File: config.mk
export PLATFORM = ihp-sg13g2
export DESIGN_NAME = vl_element_sequencer
export DESIGN_NICKNAME = d
export VERILOG_FILES = /design/src/rtl/vl_element_sequencer.sv
export SDC_FILE = /design/constraint.sdc
export NUM_CORES = 1
export LEC_CHECK = 0
export BUFFER_PORTS_ARGS = -buffer_cell sg13g2_buf_4
export CAP_MARGIN = 5
export CORE_MARGIN = 20
export CORE_UTILIZATION = 25
export DETAILED_ROUTE_END_ITERATION = 12
export PLACE_DENSITY = 0.5
export SYNTH_ARGS = -nofsm -noshare
export SYNTH_HDL_FRONTEND = slang
export SYNTH_SLANG_ARGS = --single-unit
export TNS_END_PERCENT = 100
File: constraint.sdc
create_clock -name clk -period 2.4 [get_ports clk]
set_input_delay 0.24 -clock clk [delete_from_list [all_inputs] [get_ports clk]]
set_output_delay 0.24 -clock clk [all_outputs]
set_load 0.05 [all_outputs]
File: src/rtl/vl_element_sequencer.sv
// vl_element_sequencer
// Latches the vector length on an accepted start and walks the vector in
// groups of NUMLANES elements, one group per accepted beat, then pulses done.
//
// Ports:
//   clk           clock, all state updates on the rising edge
//   reset         synchronous active-high reset
//   start         begin sequencing (sampled only in IDLE)
//   vl            vector length, sampled on an accepted start
//   stall         downstream not ready; current beat is held
//   busy          high while beats are being issued (RUN)
//   out_valid     beat outputs valid
//   out_elem_base element index of lane 0 for this beat
//   out_lane_en   per-lane enable, bit i set iff base+i < latched vl
//   out_last      final beat of the vector
//   done          one-cycle completion pulse (also for vl==0)
//
// state | meaning
// IDLE  | waiting for start
// RUN   | presenting beats, advancing on out_valid && !stall
// FIN   | done pulse for one cycle, start ignored
module vl_element_sequencer #(
  parameter int NUMLANES     = 8,
  parameter int LOG2NUMLANES = 3,
  parameter int VLWIDTH      = 32,
  parameter int MVL          = 64
) (
  input  logic                clk,
  input  logic                reset,
  input  logic                start,
  input  logic [VLWIDTH-1:0]  vl,
  input  logic                stall,
  output logic                busy,
  output logic                out_valid,
  output logic [VLWIDTH-1:0]  out_elem_base,
  output logic [NUMLANES-1:0] out_lane_en,
  output logic                out_last,
  output logic                done
);

  typedef enum logic [1:0] {
    IDLE = 2'd0,
    RUN  = 2'd1,
    FIN  = 2'd2
  } state_t;

  localparam logic [VLWIDTH:0] MVL_EXT   = (VLWIDTH+1)'(MVL);
  localparam logic [VLWIDTH:0] LANES_EXT = (VLWIDTH+1)'(NUMLANES);

  state_t             state_q, state_d;
  logic [VLWIDTH:0]   base_q, base_d;
  logic [VLWIDTH:0]   vlat_q, vlat_d;
  logic [VLWIDTH:0]   vl_ext;
  logic               last_c;
  logic [NUMLANES-1:0] lane_en_c;
  logic               accept;

  always_ff @(posedge clk) begin
    if (reset) begin
      state_q <= IDLE;
      base_q  <= '0;
      vlat_q  <= '0;
    end else begin
      state_q <= state_d;
      base_q  <= base_d;
      vlat_q  <= vlat_d;
    end
  end

  // Beat contents depend only on registered state, so start/vl/stall
  // never reach the outputs combinationally.
  always_comb begin
    lane_en_c = '0;
    last_c    = 1'b0;
    if (state_q == RUN) begin
      last_c = (base_q + LANES_EXT) >= vlat_q;
      for (int i = 0; i < NUMLANES; i++) begin
        lane_en_c[i] = (base_q + (VLWIDTH+1)'(i)) < vlat_q;
      end
    end
  end

  assign accept = (state_q == RUN) && !stall;

  always_comb begin
    state_d = state_q;
    base_d  = base_q;
    vlat_d  = vlat_q;
    vl_ext  = {1'b0, vl};
    unique case (state_q)
      IDLE: begin
        if (start) begin
          vlat_d  = (vl_ext > MVL_EXT) ? MVL_EXT : vl_ext;
          base_d  = '0;
          state_d = (vl_ext == '0) ? FIN : RUN;
        end
      end
      RUN: begin
        if (accept) begin
          if (last_c) begin
            state_d = FIN;
          end else begin
            base_d = base_q + LANES_EXT;
          end
        end
      end
      FIN: begin
        state_d = IDLE;
      end
      default: begin
        state_d = IDLE;
      end
    endcase
  end

  assign busy          = (state_q == RUN);
  assign out_valid     = (state_q == RUN);
  assign out_elem_base = base_q[VLWIDTH-1:0];
  assign out_lane_en   = lane_en_c;
  assign out_last      = last_c;
  assign done          = (state_q == FIN);

endmodule

==> results of run 1 <==
per-stage QoR:
stage,worst slack (ps),area [µm²],cells
after floorplan,629,5260,382
after global placement,299,6000,430
after detailed placement,220,6000,430
after CTS,106,6220,440
after global routing,137,6270,444
final,290,6270,444
worst max-delay path, cell delays in order, from the launching register on:
cell and delay [ps]:
sg13g2_dfrbpq_1 230, sg13g2_buf_1 150, sg13g2_nand2b_1 90, sg13g2_nand2_1 70
sg13g2_or4_1 180, sg13g2_nor4_1 410, sg13g2_nor2b_1 210, sg13g2_nor2b_1 140
sg13g2_a21oi_1 90, sg13g2_buf_4 130
cells in the mapped netlist, types with 10 or more instances:
cell type and instances:
sg13g2_a21oi_1 24, sg13g2_a21oi_2 19, sg13g2_a22oi_1 10, sg13g2_buf_1 43, sg13g2_dfrbpq_1 39, sg13g2_nand2_1 14
sg13g2_nand2b_1 32, sg13g2_nand3_1 16, sg13g2_nand4_1 11, sg13g2_nor2_1 27, sg13g2_nor3_1 12, sg13g2_nor4_1 17
flip-flops by register name, indices dropped and copies added, names as in the netlist:
signal   cells
state_q      2
base_q      30
vlat_q       7
logic make-up after synthesis:
group / Yosys count
DFF: 39
other: 2
and+or+nand+nor: 162
xor gates and xnor gates: 4
muxes: 5
buffers and inverters: 62
AOI/OAI and AO/OA: 68
routing by layer:
layer | wire length (µm) | global-route usage | share of wire
Metal2 | 6690 | 0.126 | 0.56
Metal3 | 5090 | 0.0753 | 0.43
Metal4 | 72 | 0 | 0.0061
Metal5 | 0 | 0 | 0
power by group through the flow:
stage	combinational (mW)	sequential (mW)	clock (mW)
after detailed placement	0.190	0.896	0
after global placement	0.189	0.895	0
after global routing	0.212	0.887	0.495
after floorplan	0.132	0.896	0
after CTS	0.190	0.887	0.470
final	0.195	0.888	0.457
what timing repair did:
action / in CTS / in global routing
setup endpoints to repair: 0 / 1
hold endpoints to repair: 0 / 0
setup buffers: 0 / 4
hold buffers: 0 / 0
layout make-up:
class | instances | area, µm² | area share
Clock buffer | 9 | 212 | 0.0339
Clock inverter | 1 | 5.44 | 0.000868
Inverter | 9 | 50.8 | 0.00810
Multi-Input combinational cell | 239 | 2450 | 0.391
Sequential cell | 39 | 1910 | 0.305
Tie cell | 42 | 305 | 0.0486
Timing Repair Buffer | 105 | 1340 | 0.213
how the worst max path moves through the flow:
stage,start,to,slack (ps),depth (start not counted)
2_1_floorplan,base_q[5]$_SDFFE_PP0P_,out_last,630,11
5_1_grt,base_q[5]$_SDFFE_PP0P_,out_lane_en[1],140,9
3_3_place_gp,base_q[3]$_SDFFE_PP0P_,base_q[12]$_SDFFE_PP0P_,300,8
6_report,base_q[5]$_SDFFE_PP0P_,out_lane_en[1],290,9
3_5_place_dp,base_q[3]$_SDFFE_PP0P_,base_q[12]$_SDFFE_PP0P_,220,8
4_1_cts,base_q[3]$_SDFFE_PP0P_,out_last,110,8
cells in the final DEF (no fill, tap or decap):
cell type         n
sg13g2_buf_4     76
sg13g2_dfrbpq_1  39
sg13g2_tiehi     39
sg13g2_nand2b_1  32
sg13g2_nor2_1    27
sg13g2_buf_1     25
sg13g2_a21oi_1   24
sg13g2_a21oi_2   19
sg13g2_nor4_1    17
sg13g2_nand3_1   16
sg13g2_nand2_1   14
sg13g2_nor3_1    12
sg13g2_nand4_1   11
sg13g2_a22oi_1   10
sg13g2_buf_8     10
sg13g2_inv_1      9
sg13g2_nor2b_1    8
sg13g2_and2_1     8
sg13g2_a21o_1     7
sg13g2_or4_1      6
sg13g2_o21ai_1    6
sg13g2_mux2_1     5
sg13g2_xor2_1     3
sg13g2_tielo      3
sg13g2_buf_2      3
sg13g2_or3_1      2
sg13g2_or2_1      2
sg13g2_and4_1     2
sg13g2_a221oi_1   2
sg13g2_inv_2      1
sg13g2_nor4_2     1
sg13g2_nor3_2     1
sg13g2_nor2_2     1
sg13g2_nand3b_1   1
sg13g2_xnor2_1    1
sg13g2_and3_1     1
==> reports/metrics.yaml, run 1 <==
run_status:
  run_status: "complete, no violations"
global_routing:
  overflow: 0
  first_global_vias: 2624
  antenna_found_initial: 0
  grt_pass1_wl_um: 18100
  gr-usage-all-layers: 0.0489
  pin_count_of_the_biggest_net_entering_global_routing: 9
cts:
  ctsHtreeMaxLevel: 3
  clk_latency_ps: 170
  numCtsBuffers: 9
  cts_tree: "done"
  ctsResizeCount: 0
  cts-root-buf: "sg13g2_buf_8"
  cts_num_sinks: 39
  worst_setup_hold_path_clk_slew_ps: 30
  clock_tree.buffer_depth: 2
pwr:
  total_power_mw: 1.54
  switching_power_uw: 300
  sw_frac_of_total: 0.195
  clock_power_share: 0.297
  p_leak_nw: 834
  power.ir.vdd_worst_mv: 5.16
  cell_pwr_density_mw_per_mm2: 246
  share_comb_of_total_power: 0.127
  internal_power_mw: 1.24
  power.share.sequential: 0.576
floorplan:
  die_width_um: 181
  core_footprint_mm2: 0.0191
  ioPinCount: 80
  area_of_the_die_mm2: 0.0328
  nWellTaps: 0
  die_height_um: 181
  floorplan.rows: 36
  floorplan.initialDensity: 0.260
yosys:
  synthesis.area_mm2: 0.00497
  largest_family_of_logic_cells_by_synthesized_area: "simple AND/OR/NAND/NOR gates"
  synthXorXnorAreaFrac: 0.0117
  synthMuxAreaShare: 0.0183
  ys_seq_elements: 39
  synth_largest_area_cell: "sg13g2_dfrbpq_1"
  compound_gate_portion_of_the_synthesized_area: 0.156
  avgSynthCellArea_um2: 14.5
  yosys_cell_types: 37
  synth_top_cell_area_share: 0.384
  yosysWarnings: 1
  cells_taking_the_most_area_after_synthesis: "sg13g2_dfrbpq_1 38%, sg13g2_buf_1 6.3%, sg13g2_nand2b_1 5.8%"
  synthCells: 342
  synth-simple-area-share: 0.307
  dominantRegCellSynth: "sg13g2_dfrbpq_1"
  synth_sequential_area_ratio: 0.384
place:
  place.detailed.hpwl_um: 9600
  port_buffers: 76
  routabilityCongestion: 0.551
drt:
  finalWirelength_um: 11800
  drc: 0
  drt_iter0_drc: 55
  vias: 2546
  routed_via_density: 5.73
  route.antenna.remaining_nets: 0
  drt-pass1-iter-count: 4
  wire_per_inst_um: 26.7
timing:
  finalSetupViolations: 0
  time_the_worst_path_needs_with_i_o_delays_and_setup_ps: 2110
  max_fanout_violation_count: 0
  maxClockFrequency_mhz: 474
  timing_max_transition_violations_final: 0
  unrepaired_setup_endpoints_after_global_routing: "false"
  number_of_hold_violations_in_the_final_report: 0
  tightest_slew_ps: 493
  slew_headroom: 0.803
  hold_slack_ps: 255
  post-route-period-util: 0.879
  setup_total_negative_slack_ps: 0
  finalClockSkew_ps: 3.15
critical_path:
  critical_path_class: "reg2out"
  crit_path_start_kind: "register"
  r2r_setup_slack_ps: 460
  worstReg2RegStart: "base_q[6]$_SDFFE_PP0P_"
  timing.critical_path.to_type: "output port"
  worstPathArrival_ps: 1870
  crit_path_max_fanout: 6
  worst_r2r_endpoint: "base_q[12]$_SDFFE_PP0P_"
  register_to_register_path_depth: 10
  cp.required_ps: 2160
finish:
  num_antenna_cells: 0
  syn_to_final_growth_pct: 26.1
  post-route-util: 0.328
  nFillCells: 1303
  num-nets-final: 481
  final_layout_size_suffix_gt1_frac: 0.252
min_path:
  min_delay_path_depth: 3
  hold_class: "in2reg"
  hold_start: "vl[5]"
  timing.hold.worst_endpoint: "vlat_q[5]$_SDFFE_PP0P_"
job:
  maxCapViolCount: 0
Power figures use the tool's default switching activity.
==> run 2, diff against run 1 <==
--- a/config.mk
+++ b/config.mk
@@ -5,12 +5,12 @@
 export SDC_FILE = /design/constraint.sdc
 export NUM_CORES = 1
 export LEC_CHECK = 0
-export BUFFER_PORTS_ARGS = -buffer_cell sg13g2_buf_4
+export BUFFER_PORTS_ARGS = -buffer_cell sg13g2_buf_2
 export CAP_MARGIN = 5
 export CORE_MARGIN = 20
-export CORE_UTILIZATION = 25
+export CORE_UTILIZATION = 55
 export DETAILED_ROUTE_END_ITERATION = 12
-export PLACE_DENSITY = 0.5
+export PLACE_DENSITY = 0.91
 export SYNTH_ARGS = -nofsm -noshare
 export SYNTH_HDL_FRONTEND = slang
 export SYNTH_SLANG_ARGS = --single-unit
==> run 2 against run 1 <==
Register-to-register slack got worse by 80 ps. Global-route usage rose by 3.3 points. Sequential share of layout area increased by 2.9 points. Power shrank 13%. Core utilization increased by 34 points. Via count grew 2.0%. Sequential power about the same.
==> reports/metrics.yaml, run 2 (synthesized netlist as in run 1, its figures left out) <==
floorplan:
  core_footprint_mm2: 0.00858
  ioPinCount: 80
  nWellTaps: 0
  floorplan.initialDensity: 0.579
  die_width_um: 135
  floorplan.rows: 24
  area_of_the_die_mm2: 0.0182
  die_height_um: 135
global_routing:
  pin_count_of_the_biggest_net_entering_global_routing: 9
  overflow: 0
  grt_pass1_wl_um: 16900
  gr-usage-all-layers: 0.0817
  antenna_found_initial: 0
  first_global_vias: 2591
timing:
  maxClockFrequency_mhz: 469
  hold_slack_ps: 213
  slew_headroom: 0.830
  post-route-period-util: 0.888
  timing_max_transition_violations_final: 0
  setup_total_negative_slack_ps: 0
  finalClockSkew_ps: 7.57
  unrepaired_setup_endpoints_after_global_routing: "false"
  number_of_hold_violations_in_the_final_report: 0
  max_fanout_violation_count: 0
  tightest_slew_ps: 426
  time_the_worst_path_needs_with_i_o_delays_and_setup_ps: 2130
  finalSetupViolations: 0
finish:
  nFillCells: 436
  mostFrequentLayoutCell: "sg13g2_buf_2"
  final_layout_size_suffix_gt1_frac: 0.248
  layout_common_cells: "76 x sg13g2_buf_2, 39 x sg13g2_dfrbpq_1, 39 x sg13g2_tiehi"
  layout.cell_area.non_filler_mm2: 0.00573
  largest-register: "base_q"
  num-nets-final: 477
  syn_to_final_growth_pct: 15.3
  largest_registers: "base_q (30), vlat_q (7), state_q (2)"
  largest_reg_flops: 30
  num_antenna_cells: 0
place:
  place.detailed.hpwl_um: 8790
  port_buffers: 76
  routabilityCongestion: 0.502
  placedInstanceArea_mm2: 0.00559
drt:
  drt_iter0_drc: 135
  routed_via_density: 5.90
  drc: 0
  wire_length_on_metal2_um: 6300
  drt-pass1-iter-count: 4
  route.antenna.remaining_nets: 0
  wire_per_inst_um: 24.2
  vias: 2597
  finalWirelength_um: 10600
  metal3_wirelength_um: 4060
  wl_metal4_um: 291
pwr:
  p_leak_nw: 207
  cell_pwr_density_mw_per_mm2: 234
  power.ir.vdd_worst_mv: 2.01
cts:
  cts_post_setup_buffers_inserted: 0
  ctsHtreeMaxLevel: 3
  postCtsHoldBufs: 0
  worst_setup_hold_path_clk_slew_ps: 40
  numCtsBuffers: 9
  cts_tree: "done"
  clk_latency_ps: 220
  ctsResizeCount: 0
  cts-root-buf: "sg13g2_buf_4"
  clock_tree.buffer_depth: 2
  cts_num_sinks: 39
critical_path:
  crit_path_start_kind: "register"
  timing.critical_path.to_type: "output port"
  critical_path_class: "reg2out"
  worstReg2RegStart: "base_q[3]$_SDFFE_PP0P_"
  setup.worst_path.start: "vlat_q[6]$_SDFFE_PP0P_"
  cp.required_ps: 2160
  worstPathArrival_ps: 1890
  crit_path_max_fanout: 8
min_path:
  hold_class: "in2reg"
  hold_start: "vl[2]"
run_status:
  run_status: "complete, no violations"
job:
  maxCapViolCount: 0
==> run 2: worst paths after layout <==
kind,endpoint,slack (ps),depth (start not counted)
setup / recovery,out_lane_en[1],270,8
hold / removal,vlat_q[2]$_SDFFE_PP0P_,210,3
setup reg to reg,base_q[19]$_SDFFE_PP0P_,380,9
hold reg to reg,base_q[10]$_SDFFE_PP0P_,310,2
==> run 2: power by group <==
group / total (mW) / internal [mW] / switching, mW
clock: 0.284 / 0.139 / 0.146
sequential: 0.885 / 0.882 / 0.00209
combinational: 0.169 / 0.0551 / 0.114
==> run 2: cell type report <==
| cell class | instances | area, µm² | share of cell area |
|---|---|---|---|
| Clock buffer | 9 | 131 | 0.0228 |
| Clock inverter | 1 | 5.44 | 0.000950 |
| Inverter | 9 | 50.8 | 0.00887 |
| Multi-Input combinational cell | 239 | 2450 | 0.427 |
| Sequential cell | 39 | 1910 | 0.333 |
| Tie cell | 42 | 305 | 0.0532 |
| Timing Repair Buffer | 101 | 878 | 0.153 |
==> run 2: metal layers <==
metal / part of all wire / global-route usage
Metal4: 0.027 / 0
Metal5: 0 / 0
Metal3: 0.38 / 0.110
Metal2: 0.59 / 0.233
==> run 2: worst max-delay path, stage by stage (launching register included) <==
cell and delay [ps]:
sg13g2_dfrbpq_1 180, sg13g2_buf_1 130, sg13g2_nor2b_1 120, sg13g2_or4_1 240, sg13g2_nor4_1 390, sg13g2_nor2b_1 220
sg13g2_nor2b_1 150, sg13g2_a21oi_1 80, sg13g2_buf_2 160
==> run 2: stage by stage <==
step | setup WS (ps) | power, mW | instances | utilization
floorplan | 629 | 1.03 | 382 | -
global placement | 558 | 1.06 | 430 | 0.652
detailed placement | 383 | 1.06 | 430 | 0.652
CTS | 262 | 1.34 | 440 | 0.668
global route | 52.5 | 1.38 | 440 | 0.668
finish | 268 | 1.34 | 440 | 0.668
